**config.mk**
```make
export PLATFORM = asap7
export DESIGN_NAME = gray_ptr_sync_w2r_flat
export DESIGN_NICKNAME = d
export VERILOG_FILES = /design/src/rtl/gray_ptr_sync_w2r_pkg.sv /design/src/rtl/gray_ptr_sync_w2r_if.sv /design/src/rtl/gray_ptr_sync_w2r_sync_chain.sv /design/src/rtl/gray_ptr_sync_w2r.sv /design/src/flat_wrapper.sv
export SDC_FILE = /design/constraint.sdc
export NUM_CORES = 1
export LEC_CHECK = 0
export BUFFER_PORTS_ARGS = -buffer_cell BUFx4_ASAP7_75t_R
export CORE_MARGIN = 1
export CORE_UTILIZATION = 42
export CORNER = BC
export CTS_CLUSTER_DIAMETER = 20
export DETAILED_ROUTE_END_ITERATION = 6
export GPL_TIMING_DRIVEN = 0
export PLACE_DENSITY = 0.67
export SLEW_MARGIN = 0
export SYNTH_ARGS = -nofsm -noshare
export SYNTH_HDL_FRONTEND = slang
export SYNTH_SLANG_ARGS = --single-unit
```
**constraint.sdc**
```tcl
# times in ps, capacitances in fF
create_clock -name rclk -period 415 [get_ports rclk]
set_input_delay 62.25 -clock rclk [delete_from_list [all_inputs] [get_ports rclk]]
set_output_delay 62.25 -clock rclk [all_outputs]
set_load 10 [all_outputs]
```
**src/rtl/gray_ptr_sync_w2r_pkg.sv**
```systemverilog
// fifo_pkg: shared FIFO pointer helpers.
// Contents:
//   SYNC_STAGES_MIN/MAX  legal synchroniser depth range
//   ADDRESS_BITS_MAX     widest supported FIFO address
//   ptr_t                pointer container, wide enough for any legal ADDRESS_BITS
//   ptr_width()          pointer width (address bits plus wrap bit)
//   gray2bin/bin2gray    code conversions on a zero-extended ptr_t
// Zero-extending a narrower pointer into ptr_t leaves both conversions correct
// in the low bits, so callers simply truncate the result back to their width.
package fifo_pkg;
  localparam int SYNC_STAGES_MIN = 2;
  localparam int SYNC_STAGES_MAX = 4;
  localparam int ADDRESS_BITS_MAX = 15;
  typedef logic [ADDRESS_BITS_MAX:0] ptr_t;
  function automatic int ptr_width(int address_bits);
    return address_bits + 1;
  endfunction
  function automatic ptr_t gray2bin(ptr_t g);
    ptr_t b;
    b[ADDRESS_BITS_MAX] = g[ADDRESS_BITS_MAX];
    for (int i = ADDRESS_BITS_MAX - 1; i >= 0; i--) b[i] = b[i+1] ^ g[i];
    return b;
  endfunction
  function automatic ptr_t bin2gray(ptr_t b);
    return b ^ (b >> 1);
  endfunction
endpackage

```
**src/rtl/gray_ptr_sync_w2r_if.sv**
```systemverilog
// gray_ptr_sync_w2r_if: read-side bundle of the write-pointer synchroniser.
// Ports (slave = synchroniser side):
//   wptr_gray     in   write pointer, Gray, from the write clock domain
//   rptr_bin      in   read pointer, binary
//   clr_err       in   synchronous clear of the sticky error flags
//   rq_wptr_gray  out  synchronised write pointer, Gray
//   rq_wptr_bin   out  synchronised write pointer, binary
//   r_fill        out  occupancy seen by the read side
//   r_empty       out  FIFO empty
//   sync_valid    out  synchroniser flushed since reset
//   wptr_adv      out  synchronised pointer moved this cycle
//   gray_err      out  sticky illegal Gray step
//   fill_err      out  sticky occupancy overflow
interface gray_ptr_sync_w2r_if #(parameter int ADDRESS_BITS = 4);
  logic [ADDRESS_BITS:0] wptr_gray;
  logic [ADDRESS_BITS:0] rptr_bin;
  logic clr_err;
  logic [ADDRESS_BITS:0] rq_wptr_gray;
  logic [ADDRESS_BITS:0] rq_wptr_bin;
  logic [ADDRESS_BITS:0] r_fill;
  logic r_empty;
  logic sync_valid;
  logic wptr_adv;
  logic gray_err;
  logic fill_err;
  modport slave (
    input wptr_gray, rptr_bin, clr_err,
    output rq_wptr_gray, rq_wptr_bin, r_fill, r_empty, sync_valid, wptr_adv, gray_err, fill_err
  );
  modport master (
    output wptr_gray, rptr_bin, clr_err,
    input rq_wptr_gray, rq_wptr_bin, r_fill, r_empty, sync_valid, wptr_adv, gray_err, fill_err
  );
endinterface

```
**src/rtl/gray_ptr_sync_w2r_sync_chain.sv**
```systemverilog
// sync_chain: multi-flop synchroniser with asynchronous active-low reset.
// Ports:
//   i_clk    destination clock
//   i_rst_n  asynchronous active-low reset
//   i_d      asynchronous input bus
//   o_q      input delayed by exactly STAGES i_clk edges
module sync_chain
  import fifo_pkg::*;
#(
  parameter int WIDTH = 5,
  parameter int STAGES = 2
) (
  input  logic i_clk,
  input  logic i_rst_n,
  input  logic [WIDTH-1:0] i_d,
  output logic [WIDTH-1:0] o_q
);
  if (STAGES < SYNC_STAGES_MIN || STAGES > SYNC_STAGES_MAX) begin : g_bad_stages
    $error("sync_chain: STAGES=%0d outside %0d..%0d", STAGES, SYNC_STAGES_MIN, SYNC_STAGES_MAX);
  end
  logic [STAGES-1:0][WIDTH-1:0] r_s;
  always_ff @(posedge i_clk or negedge i_rst_n)
    if (!i_rst_n) r_s <= '0;
    else r_s <= {r_s[STAGES-2:0], i_d};
  assign o_q = r_s[STAGES-1];
endmodule

```
**src/rtl/gray_ptr_sync_w2r.sv**
```systemverilog
// gray_ptr_sync_w2r: brings a Gray write pointer into the read clock domain.
// Ports:
//   rclk  read-domain clock
//   rrst  asynchronous active-low reset
//   bus   gray_ptr_sync_w2r_if.slave (pointers in; synchronised pointer,
//         occupancy, empty, qualification and sticky error flags out)
// Only the synchroniser output feeds the derived outputs, so nothing
// downstream sees the asynchronous write pointer directly.
module gray_ptr_sync_w2r
  import fifo_pkg::*;
#(
  parameter int ADDRESS_BITS = 4,
  parameter int SYNC_STAGES = 2
) (
  input logic rclk,
  input logic rrst,
  gray_ptr_sync_w2r_if.slave bus
);
  localparam int W = ptr_width(ADDRESS_BITS);
  localparam logic [W-1:0] DEPTH = W'(1) << ADDRESS_BITS;
  logic [W-1:0] w_q;
  logic [W-1:0] w_bin;
  logic [W-1:0] w_fill;
  logic [W-1:0] r_prev;
  logic [2:0] r_cnt;
  logic w_valid;
  logic r_gray_err;
  logic r_fill_err;
  sync_chain #(.WIDTH(W), .STAGES(SYNC_STAGES)) u_sync (
    .i_clk(rclk),
    .i_rst_n(rrst),
    .i_d(bus.wptr_gray),
    .o_q(w_q)
  );
  assign w_bin = W'(gray2bin(ptr_t'(w_q)));
  assign w_fill = w_bin - bus.rptr_bin;
  // The extra edge beyond the chain depth guarantees r_prev also holds a
  // post-reset synchronised value before any step is judged.
  assign w_valid = r_cnt >= 3'(SYNC_STAGES + 1);
  always_ff @(posedge rclk or negedge rrst)
    if (!rrst) begin
      r_prev <= '0;
      r_cnt <= '0;
      r_gray_err <= 1'b0;
      r_fill_err <= 1'b0;
    end else begin
      r_prev <= w_q;
      r_cnt <= (r_cnt == 3'd7) ? r_cnt : r_cnt + 3'd1;
      r_gray_err <= (w_valid && $countones(w_q ^ r_prev) > 1) || (r_gray_err && !bus.clr_err);
      r_fill_err <= (w_valid && w_fill > DEPTH) || (r_fill_err && !bus.clr_err);
    end
  assign bus.rq_wptr_gray = w_q;
  assign bus.rq_wptr_bin = w_bin;
  assign bus.r_fill = w_fill;
  assign bus.r_empty = w_fill == '0;
  assign bus.sync_valid = w_valid;
  assign bus.wptr_adv = w_valid && (w_q != r_prev);
  assign bus.gray_err = r_gray_err;
  assign bus.fill_err = r_fill_err;
endmodule

```
**src/flat_wrapper.sv**
```systemverilog
// flat-port wrapper written by rule: the top's interface ports become plain ports
module gray_ptr_sync_w2r_flat import fifo_pkg::*;
#(
  parameter int ADDRESS_BITS = 4,
  parameter int SYNC_STAGES = 2
)
  (rclk, rrst, bus_wptr_gray, bus_rptr_bin, bus_clr_err, bus_rq_wptr_gray, bus_rq_wptr_bin, bus_r_fill, bus_r_empty, bus_sync_valid, bus_wptr_adv, bus_gray_err, bus_fill_err);
  gray_ptr_sync_w2r_if #(.ADDRESS_BITS(ADDRESS_BITS)) bus_i ();
  input logic rclk;
  input logic rrst;
  input wire logic [$bits(bus_i.wptr_gray)-1:0] bus_wptr_gray;
  input wire logic [$bits(bus_i.rptr_bin)-1:0] bus_rptr_bin;
  input wire logic [$bits(bus_i.clr_err)-1:0] bus_clr_err;
  output wire logic [$bits(bus_i.rq_wptr_gray)-1:0] bus_rq_wptr_gray;
  output wire logic [$bits(bus_i.rq_wptr_bin)-1:0] bus_rq_wptr_bin;
  output wire logic [$bits(bus_i.r_fill)-1:0] bus_r_fill;
  output wire logic [$bits(bus_i.r_empty)-1:0] bus_r_empty;
  output wire logic [$bits(bus_i.sync_valid)-1:0] bus_sync_valid;
  output wire logic [$bits(bus_i.wptr_adv)-1:0] bus_wptr_adv;
  output wire logic [$bits(bus_i.gray_err)-1:0] bus_gray_err;
  output wire logic [$bits(bus_i.fill_err)-1:0] bus_fill_err;
  assign bus_i.wptr_gray = bus_wptr_gray;
  assign bus_i.rptr_bin = bus_rptr_bin;
  assign bus_i.clr_err = bus_clr_err;
  assign bus_rq_wptr_gray = bus_i.rq_wptr_gray;
  assign bus_rq_wptr_bin = bus_i.rq_wptr_bin;
  assign bus_r_fill = bus_i.r_fill;
  assign bus_r_empty = bus_i.r_empty;
  assign bus_sync_valid = bus_i.sync_valid;
  assign bus_wptr_adv = bus_i.wptr_adv;
  assign bus_gray_err = bus_i.gray_err;
  assign bus_fill_err = bus_i.fill_err;
  gray_ptr_sync_w2r #(.ADDRESS_BITS(ADDRESS_BITS), .SYNC_STAGES(SYNC_STAGES)) u_core (.rclk(rclk), .rrst(rrst), .bus(bus_i));
endmodule
```
Word level (Yosys, flattened, before mapping)
Cells that the tools add are included.
Storage, ports and cells
  output and inout port bits: 20
  input port bits: 13
  register bits after elaboration: 20
  logic and storage cells: 31
Cells by class
  add/subtract/negate cells: 6
  equality and inequality tests: 2
  reduce and logical (&&, ||, !) cells: 9
  order comparisons: 3
  bitwise gates (word level): 5
Operator list (count)
  32-bit by 1-bit adder with 32-bit output: 1
  32-bit adder: 1
  32-bit by 2-bit > comparator with 1-bit output, second input constant: 1
  5-bit > comparator, second input constant: 1
  1-bit logical AND: 5
  5-bit zero test: 1
  5-bit inequality test: 1
  5-bit subtractor: 1
  5-bit XOR: 1
  1-bit by 1-bit adder with 2-bit output: 2
  1-bit XOR: 4
  3-bit by 1-bit adder with 3-bit output, second input constant: 1
  3-bit equality test, second input constant: 1
  3-bit by 2-bit >= comparator with 1-bit output, second input constant: 1
  1-bit logical OR: 2
  1-bit zero test: 1

Longest topological paths before layout
Gate-level depths: netlist of the first run.
  depth in word-level cells: 8
  mapped depth: 10
  gate-level depth less buffers: 10

Hierarchy
A second synthesis of the first run with hierarchy kept.
Unflattened totals
  cells, all modules: 98
  area, all modules: 15.440 sq um
Modules (own cells, without submodules)
  gray_ptr_sync_w2r: area each 10.512 sq um, seq. area each 3.791 sq um, times used 1, cells an instance 72
  sync_chain: area each 4.928 sq um, seq. area each 3.791 sq um, times used 1, cells an instance 26

Least setup slack after synthesis of the first run
Ideal clock, no wire load.
  path kind: register to output
  start point: register u_core.u_sync.r_s, in the netlist u_core.u_sync.o_q[4]
  end point: output port bus_r_empty
  stages on the path, launching flop included: 10
  data arrival time: 316.3 ps
  setup slack: 36.5 ps
  path buffers: 0
  required time: 352.8 ps
  cell sequence: DFFASRHQNx1 XOR2x2 XNOR2x1 XNOR2x2 FAx1 OR2x2 AO21x1 OA211x2 XNOR2x2 NOR2x1
On the way
  longest elaborated chain between the ends: 6
RTL lines
  start: declaration: RTL line gray_ptr_sync_w2r_sync_chain.sv:21  | logic [STAGES-1:0][WIDTH-1:0] r_s;
  start signal: assignment: RTL line gray_ptr_sync_w2r_sync_chain.sv:24  | else r_s <= {r_s[STAGES-2:0], i_d};
  1-bit XOR *: RTL line gray_ptr_sync_w2r_pkg.sv:21  | for (int i = ADDRESS_BITS_MAX - 1; i >= 0; i--) b[i] = b[i+1] ^ g[i];
  named net bus_rq_wptr_bin[3]: RTL line flat_wrapper.sv:15  | output wire logic [$bits(bus_i.rq_wptr_bin)-1:0] bus_rq_wptr_bin;
  1-bit XOR (3 in a row): RTL line gray_ptr_sync_w2r_pkg.sv:21
  5-bit subtractor *: RTL line gray_ptr_sync_w2r.sv:36  | assign w_fill = w_bin - bus.rptr_bin;
  named net bus_r_fill[4]: RTL line flat_wrapper.sv:16  | output wire logic [$bits(bus_i.r_fill)-1:0] bus_r_fill;
  5-bit zero test *: RTL line gray_ptr_sync_w2r.sv:55  | assign bus.r_empty = w_fill == '0;
  end: declaration: RTL line flat_wrapper.sv:17  | output wire logic [$bits(bus_i.r_empty)-1:0] bus_r_empty;
The timed path passes the listed nets; every way through them passes the cells marked *.

Final worst setup path of the first run
  start point: register u_core.u_sync.r_s, in the netlist u_core.u_sync.o_q[4]
  end point: output port bus_r_empty
On the way
  longest elaborated chain between the ends: 6
RTL lines (RTL line)
  1-bit XOR (4 in a row): gray_ptr_sync_w2r_pkg.sv:21
  5-bit subtractor *: gray_ptr_sync_w2r.sv:36
  5-bit zero test *: gray_ptr_sync_w2r.sv:55
Mark *: on every way between the ends. The rest lies on a longest branch, timed or not.

==> flow_metrics.py, run 1 <==
metrics = {
    "sta": {
        "drv_slew": 0,
        "fin_worst_skew_ps": 2.95,
        "holdWs_ps": 28.2,
        "maxSlewHeadroom_pct": 85.0,
        "tightest_slew_ps": 47.9,
        "fin_tns_setup_ps": 0,
        "setup-violations-final": 0,
        "fin_crit_sh_pct": 95.4,
        "min_period_ps": 396,
        "rsz0062_at_grt": "false",
        "fmax_mhz": 2530,
        "finalHoldViolations": 0,
    },
    "setup_path": {
        "crit_required_ps": 353,
        "crit_chain": "XOR2x2 -> XNOR2x1 -> XNOR2x2 -> FAx1 -> OR2x2 -> AO21x1 -> OA211x2 -> XNOR2x2 -> NOR2x1 -> BUFx4",
        "crit_path_frequent_cell": "XNOR2x2",
        "r2r_cells": 9,
        "r2r_slack_ps": 119,
        "cp_slowest_stage_delay_ps": 57,
        "crit_path_end_kind": "primary output",
        "reg2reg_from": "u_core.u_sync.o_q[4]",
        "critPathKind": "flop to primary output",
        "cp_max_fo": 7,
        "critPathArrivalTime_ps": 333,
        "cp-start-kind": "flop",
        "crit_slowest_cell": "DFFASRHQNx1",
        "r2r-end": "u_core.bus.fill_err",
    },
    "global_routing": {
        "grtUsageTotal_pct": 4.85,
        "grt_max_degree": 21,
        "grt_pass1_wl_um": 408,
        "grt_pass1_vias": 970,
        "overflow": 0,
    },
    "worst_hold_path": {
        "min_path_cells": 1,
        "hold_class": "input pin to flop",
        "worstHoldStart": "bus_wptr_gray[2]",
        "min_to": "u_core.u_sync.r_s[2]",
    },
    "power": {
        "switchingPower_mw": 0.0940,
        "p_int_mw": 0.124,
        "p_sw_share_pct": 43.1,
        "power_density_nw_per_um2": 10500,
        "leakagePower_nw": 11.4,
        "ir_drop_mv": 2.19,
        "p_clk_share_pct": 15.9,
        "combPwrFrac_pct": 53.9,
        "power_frac_seq_pct": 30.2,
    },
    "status": {
        "status": "complete, no violations",
    },
    "clock_network": {
        "clk_latency_ps": 35,
        "cts_setup_buffers": 0,
        "hold_buffers": 0,
        "htree_levels": 1,
        "clock_path_buffers": 2,
        "root_buffer": "BUFx2",
        "clkTransAtPathRegs_ps": 26,
        "cts_tree": "built",
        "cts_buffers": 3,
        "cts_sinks": 20,
        "cts_resized": 0,
    },
    "floorplan": {
        "die_h_um": 8.00,
        "die-area_um2": 64.0,
        "std_cell_rows": 21,
        "die_w_um": 8.00,
        "core-area_um2": 33.7,
        "ios": 33,
        "start_util_pct": 44.9,
    },
    "placement": {
        "port_buffers": 32,
        "place_hpwl_um": 192,
        "globalplace.congestion": 0.458,
    },
    "synth": {
        "syn_inst": 95,
        "ys_types": 24,
        "synth_top_cell_by_area": "DFFASRHQNx1",
        "synth_area_um2": 15.1,
        "ys_seq_area_share_pct": 50.1,
        "yosysWarnings": 1,
        "yosysTopAreaCellShare_pct": 50.1,
        "synth_area_leaders": "DFFASRHQNx1 50%, XNOR2x2 17%, INVx1 5.8%",
        "ys_seq_elements": 20,
        "syn_area_per_cell_um2": 0.159,
    },
    "drt": {
        "drt_wl_total_um": 230,
        "drt_iter0_markers": 19,
        "wl_per_cell_um": 1.20,
        "dr.pass1.iters": 2,
        "postRouteAntennaNets": 0,
        "drc": 0,
        "avgViaCountPerCell": 4.83,
        "vias": 927,
    },
    "final_layout": {
        "post-route-util_pct": 61.6,
        "layout_common_cells": "32 x BUFx4, 20 x INVx1, 20 x DFFASRHQNx1, 20 x TIEHIx1, 16 x XNOR2x2",
        "multi_input_area_um2": 6.11,
        "areaGrowthSynthToFinish_pct": 37.1,
        "fillers": 194,
        "drive_gt1_share_pct": 47.3,
        "regArea_um2": 7.58,
        "nets": 165,
        "layout_commonest_cell": "BUFx4",
        "antennaDiodeCount": 0,
    },
    "run": {
        "maxCapViolCount": 0,
    },
}
## layout make-up
cell class	instances	area share, %
buffer	6	2.11
clock buffer	3	1.05
clock inverter	1	0.351
inverter	21	4.64
multi-input combinational	47	29.4
sequential	20	36.5
tap	42	5.90
tie	20	4.22
timing repair buffer	32	15.7
## critical path, delay by kind of cell, from the launching register on
family | cells | cell delay (ps)
DFF | 1 | 57
buffers and inverters | 1 | 25
AOI/OAI and AO/OA | 2 | 41
adders and majority gates | 1 | 20
and+or+nand+nor | 2 | 31
xor gates and xnor gates | 4 | 121
## cells in the mapped netlist
cell type    instances
DFFASRHQNx1         20
INVx1               20
XNOR2x2             16
BUFx2                6
AND3x1               3
NOR2x1               3
OAI21x1              3
AO21x1               2
AOI21x1              2
MAJx2                2
OA21x2               2
OR2x2                2
OR3x1                2
XOR2x2               2
AND2x2               1
AO221x2              1
AO32x1               1
FAx1                 1
INVx4                1
NAND2x1              1
OA211x2              1
OA222x2              1
TIEHIx1              1
XNOR2x1              1
## sequential cells by signal (all words and copies together), names as in the netlist
register,cells
u_core.bus.gray_err,1
u_core.r_cnt,3
u_core.u_sync.r_s,5
u_core.bus.fill_err,1
u_core.u_sync.o_q,5
u_core.r_prev,5
## per-stage QoR
stage | worst slack [ps] | total power [mW] | area [µm²] | std cells
after global placement | 62.5 | 0.186 | 20.5 | 188
final | 19.3 | 0.218 | 20.7 | 192
after detailed placement | 60.9 | 0.186 | 20.5 | 188
after global routing | 6.56 | 0.225 | 20.7 | 192
after floorplan | 36.5 | 0.155 | 16.0 | 114
after CTS | 18.0 | 0.220 | 20.7 | 192
## kinds of logic after synthesis
group	after synthesis	share of synthesized area, %
fa+ha+maj	3	3.08
simple gates	12	6.94
xor+xnor	19	20.2
compound gates	13	10.1
flops	20	50.1
other cells	1	0.289
buf+inv	27	9.25
## per-layer routing
metal / wire, µm / GRT usage [%] / up-vias / part of all wire, %
M7: 0 / 0 / - / 0
M1: - / - / 370 / -
M2: 80 / 9.56 / 494 / 35
M6: 0 / 0 / 0 / 0
M3: 119 / 10.3 / 44 / 52
M5: 10 / 1.71 / 0 / 4.3
M4: 19 / 2.14 / 19 / 8.3
## power groups by stage
| stage | sequential, mW | clock [mW] | combinational (mW) |
|---|---|---|---|
| 2_1_floorplan | 0.0675 | 0 | 0.0875 |
| 3_3_place_gp | 0.0677 | 0 | 0.118 |
| 3_5_place_dp | 0.0678 | 0 | 0.118 |
| 4_1_cts | 0.0660 | 0.0355 | 0.118 |
| 5_1_grt | 0.0662 | 0.0374 | 0.121 |
| 6_report | 0.0659 | 0.0346 | 0.118 |
## worst max path at each step
| stage | cells after the start | start | slack, ps | end |
|---|---|---|---|---|
| global placement | 10 | u_core.u_sync.o_q[4] | 63 | bus_r_empty |
| floorplan | 9 | u_core.u_sync.o_q[4] | 36 | bus_r_empty |
| CTS | 10 | u_core.u_sync.o_q[4] | 18 | bus_r_empty |
| finish | 10 | u_core.u_sync.o_q[4] | 19 | bus_r_empty |
| detailed placement | 10 | u_core.u_sync.o_q[4] | 61 | bus_r_empty |
| global route | 10 | u_core.u_sync.o_q[4] | 7 | bus_r_empty |
(Power assumes the default switching activity.)
==> run 2, diff against run 1 <==
- CORE_UTILIZATION: 42 -> 56
- PLACE_DENSITY: 0.67 -> 0.85
==> run 2 against run 1 <==
Against the previous run: combinational power barely moved; first-iteration DRC count grew 42%; critical endpoint unchanged; largest power group unchanged; critical path depth unchanged; sequential share of layout area grew 0.31 points; non-clock buffer count stayed put; design area fell by 0.84%.
==> flow_metrics.py, run 2 (same netlist as run 1, synthesis figures left out) <==
metrics = {
    "status": {
        "status": "complete, no violations",
    },
    "placement": {
        "globalplace.congestion": 0.493,
        "post-place-ws_ps": 61.3,
        "place_hpwl_um": 204,
        "port_buffers": 32,
    },
    "setup_path": {
        "reg2reg_from": "u_core.u_sync.o_q[4]",
        "r2r_cells": 9,
        "critPathArrivalTime_ps": 333,
        "crit_path_end_kind": "primary output",
        "crit_slowest_cell": "DFFASRHQNx1",
        "r2r_slack_ps": 123,
        "cp_max_fo": 7,
        "crit_required_ps": 353,
        "cp-start-kind": "flop",
        "cp_top_family": "XOR/XNOR gates",
        "crit_chain": "XOR2x2 -> XNOR2x1 -> XNOR2x2 -> FAx1 -> OR2x2 -> AO21x1 -> OA211x2 -> XNOR2x2 -> NOR2x1 -> BUFx4",
        "path_buf_inv": 1,
        "critPathKind": "flop to primary output",
        "r2r-end": "u_core.bus.fill_err",
        "cp_slowest_stage_delay_ps": 56,
        "crit_path_frequent_cell": "XNOR2x2",
        "path_depth": 10,
    },
    "global_routing": {
        "grt_max_degree": 21,
        "grtUsageTotal_pct": 6.41,
        "overflow": 0,
        "grt_pass1_wl_um": 417,
        "grt_pass1_vias": 942,
    },
    "power": {
        "ir_drop_mv": 3.83,
        "fin_total_pwr_mw": 0.218,
        "leakagePower_nw": 11.4,
        "power_density_nw_per_um2": 10600,
    },
    "clock_network": {
        "htree_levels": 1,
        "cts_resized": 0,
        "cts_sinks": 20,
        "hold_buffers": 0,
        "cts_setup_buffers": 0,
        "clock_path_buffers": 2,
        "cts_buffers": 3,
        "root_buffer": "BUFx2",
        "cts_tree": "built",
        "clkTransAtPathRegs_ps": 27,
        "clk_latency_ps": 33,
    },
    "final_layout": {
        "layout_common_cells": "32 x BUFx4, 20 x INVx1, 20 x DFFASRHQNx1, 20 x TIEHIx1, 16 x XNOR2x2",
        "fillers": 123,
        "drive_gt1_share_pct": 47.3,
        "regArea_um2": 7.58,
        "multi_input_area_um2": 6.11,
        "areaGrowthSynthToFinish_pct": 35.9,
        "antennaDiodeCount": 0,
        "nets": 165,
        "layout_commonest_cell": "BUFx4",
    },
    "floorplan": {
        "ios": 33,
        "die-area_um2": 51.8,
        "start_util_pct": 60.7,
        "core-area_um2": 24.9,
        "die_h_um": 7.20,
        "die_w_um": 7.20,
        "std_cell_rows": 18,
    },
    "sta": {
        "maxSlewHeadroom_pct": 85.0,
        "setup-violations-final": 0,
        "tightest_slew_ps": 48.1,
        "fin_tns_setup_ps": 0,
        "fmax_mhz": 2530,
        "holdWs_ps": 28.0,
        "drv_slew": 0,
        "rsz0062_at_grt": "false",
        "min_period_ps": 395,
        "finalHoldViolations": 0,
        "fin_worst_skew_ps": 1.11,
        "fin_crit_sh_pct": 95.3,
        "setup_slack_ps": 19.7,
    },
    "drt": {
        "m2_length_um": 75,
        "vias": 914,
        "postRouteAntennaNets": 0,
        "dr_wl_m4_um": 22,
        "drt_wl_total_um": 231,
        "wl_per_cell_um": 1.24,
        "wl_m3_um": 124,
        "avgViaCountPerCell": 4.91,
        "drt_iter0_markers": 27,
        "drc": 0,
        "dr.pass1.iters": 3,
    },
    "run": {
        "maxCapViolCount": 0,
    },
    "worst_hold_path": {
        "hold_class": "input pin to async pin",
    },
}
run 2: metal layers:
metal / GRT usage [%] / share of wire [%]
M7: 0 / 0
M6: 0 / 0
M5: 2.09 / 3.9
M4: 2.95 / 9.5
M3: 13.6 / 54
M2: 12.7 / 32
run 2: worst max-delay path by stage:
stage                                     from          end  slack (ps)
after global placement    u_core.u_sync.o_q[4]  bus_r_empty          65
after detailed placement  u_core.u_sync.o_q[4]  bus_r_empty          61
after global routing      u_core.u_sync.o_q[4]  bus_r_empty           9
after CTS                 u_core.u_sync.o_q[4]  bus_r_empty          20
final                     u_core.u_sync.o_q[4]  bus_r_empty          20
after floorplan           u_core.u_sync.o_q[4]  bus_r_empty          36
run 2: final cells by class:
cell class | count | area share (%)
Sequential cell | 20 | 36.9
Multi-Input combinational cell | 47 | 29.7
Timing Repair Buffer | 32 | 15.9
Tap cell | 36 | 5.10
Inverter | 21 | 4.68
Tie cell | 20 | 4.25
Buffer | 6 | 2.13
Clock buffer | 3 | 1.06
Clock inverter | 1 | 0.354
run 2: through the flow:
stage / util [%] / cells / instance area [µm²]
floorplan: - / 114 / 16.0
global placement: 81.3 / 182 / 20.3
detailed placement: 81.3 / 182 / 20.3
CTS: 82.5 / 186 / 20.6
global route: 82.5 / 186 / 20.6
finish: 82.5 / 186 / 20.6
run 2: where the power goes:
group,internal (mW),switching [mW],total [mW]
Sequential,0.0634,0.00254,0.0659
Combinational,0.0495,0.0686,0.118
Clock,0.0112,0.0227,0.0339
Total,0.124,0.0938,0.218
==> run 3, diff against run 2 <==
- CORE_ASPECT_RATIO: not set -> 0.7
- CORE_UTILIZATION: 56 -> 52
- PLACE_DENSITY: 0.85 -> 0.8
- clock period: 415 -> 430 ps (I/O delays scaled with it)
==> run 3 against run 2 <==
Against the previous run: combinational power shrank 3%; first-iteration DRC count is 15% lower; power down 3.4%; hold slack improved by 1.8 ps; critical path depth up 1; design area decreased by 0.57%; clock power decreased by 4%.
==> flow_metrics.py, run 3 (same netlist as run 1, synthesis figures left out) <==
metrics = {
    "status": {
        "status": "complete, no violations",
    },
    "final_layout": {
        "drive_gt1_share_pct": 47.3,
        "antennaDiodeCount": 0,
        "nets": 165,
        "layout_common_cells": "32 x BUFx4, 20 x INVx1, 20 x DFFASRHQNx1, 20 x TIEHIx1, 16 x XNOR2x2",
        "fillers": 156,
        "areaGrowthSynthToFinish_pct": 35.2,
        "layout_commonest_cell": "BUFx4",
    },
    "clock_network": {
        "hold_buffers": 0,
        "clkTransAtPathRegs_ps": 26,
        "htree_levels": 1,
        "cts_tree": "built",
        "cts_setup_buffers": 0,
        "clock_path_buffers": 2,
        "root_buffer": "BUFx2",
        "cts_buffers": 3,
        "clk_latency_ps": 35,
        "cts_sinks": 20,
        "cts_resized": 0,
    },
    "setup_path": {
        "reg2reg_from": "u_core.u_sync.o_q[1]",
        "cp-endpoint": "bus_r_empty",
        "critPathKind": "flop to primary output",
        "crit_path_end_kind": "primary output",
        "r2r_slack_ps": 134,
        "critPathArrivalTime_ps": 335,
        "critPathLaunch": "u_core.u_sync.o_q[1]",
        "cp-start-kind": "flop",
        "crit_required_ps": 366,
        "r2r_cells": 10,
        "cp_max_fo": 5,
        "r2r-end": "u_core.bus.fill_err",
    },
    "worst_hold_path": {
        "hold_class": "flop to flop",
        "min_path_cells": 1,
    },
    "sta": {
        "drv_slew": 0,
        "tightest_slew_ps": 48.2,
        "fmax_mhz": 2500,
        "rsz0062_at_grt": "false",
        "maxSlewHeadroom_pct": 85.0,
        "setup-violations-final": 0,
        "finalHoldViolations": 0,
        "min_period_ps": 399,
        "fin_tns_setup_ps": 0,
        "fin_crit_sh_pct": 92.8,
        "setup_slack_ps": 30.8,
        "fin_worst_skew_ps": 3.41,
    },
    "floorplan": {
        "ios": 33,
        "die_h_um": 6.51,
        "core-area_um2": 27.5,
        "die_w_um": 8.45,
        "die-area_um2": 55.0,
        "start_util_pct": 55.0,
        "std_cell_rows": 16,
    },
    "drt": {
        "drt_wl_total_um": 238,
        "drc": 0,
        "avgViaCountPerCell": 5.37,
        "drt_iter0_markers": 23,
        "dr.pass1.iters": 2,
        "vias": 977,
        "wl_per_cell_um": 1.31,
        "postRouteAntennaNets": 0,
    },
    "placement": {
        "globalplace.congestion": 0.480,
        "post-place-ws_ps": 72.9,
        "port_buffers": 32,
        "place_hpwl_um": 209,
    },
    "power": {
        "ir_drop_mv": 2.09,
        "leakagePower_nw": 11.4,
        "power_density_nw_per_um2": 10300,
    },
    "global_routing": {
        "grtUsageTotal_pct": 5.88,
        "grt_pass1_vias": 947,
        "grt_max_degree": 21,
        "grt_pass1_wl_um": 396,
        "overflow": 0,
    },
    "run": {
        "maxCapViolCount": 0,
    },
}
## run 3: metrics by stage
step                utilization, %  total power, mW  cell area [µm²]  hold slack [ps]  instances
global route                  74.3            0.216             20.5             28.7        182
CTS                           74.3            0.212             20.5             30.1        182
finish                        74.3            0.211             20.5             29.8        182
global placement              73.3            0.179             20.2             30.9        178
detailed placement            73.3            0.180             20.2             31.1        178
floorplan                        -            0.150             16.0             30.8        114
## run 3: worst min path at each step
stage	startpoint	end	slack, ps
after floorplan	u_core.u_sync.r_s[0]	u_core.u_sync.o_q[0]	31
after global placement	u_core.u_sync.r_s[3]	u_core.u_sync.o_q[3]	31
after detailed placement	u_core.u_sync.r_s[3]	u_core.u_sync.o_q[3]	31
after CTS	bus_wptr_gray[1]	u_core.u_sync.r_s[1]	30
after global routing	bus_wptr_gray[2]	u_core.u_sync.r_s[2]	29
final	u_core.u_sync.r_s[4]	u_core.u_sync.o_q[4]	30
## run 3: critical path, cell delays in order, from the launching register on
cell and delay [ps]:
DFFASRHQNx1 60, INVx1 24, XNOR2x2 30, XNOR2x2 23, AND2x2 19, FAx1 20
OR2x2 22, AO21x1 15, OA211x2 27, XNOR2x2 23, NOR2x1 9, BUFx4 25
## run 3: layout make-up
cell class | count | area [µm²] | share of cell area, %
plain buffers | 6 | 0.437 | 2.14
clock buffers | 3 | 0.219 | 1.07
clock inverters | 1 | 0.0729 | 0.356
inverters | 21 | 0.962 | 4.70
multi-input cells | 47 | 6.11 | 29.9
flip-flops and latches | 20 | 7.58 | 37.1
well taps | 32 | 0.933 | 4.56
tie cells | 20 | 0.875 | 4.28
repair buffers | 32 | 3.27 | 16.0
## run 3: where the power goes
group,switching [mW],internal (mW)
Clock,0.0217,0.0108
Sequential,0.00254,0.0612
Combinational,0.0666,0.0478
Total,0.0908,0.120
## run 3: layer usage
metal	share of wire [%]	wire [µm]	GRT usage (%)
M7	0	0	0
M6	0	0	0
M5	5.9	14	2.52
M4	8.8	21	3.11
M3	52	123	11.9
M2	33	78	11.5
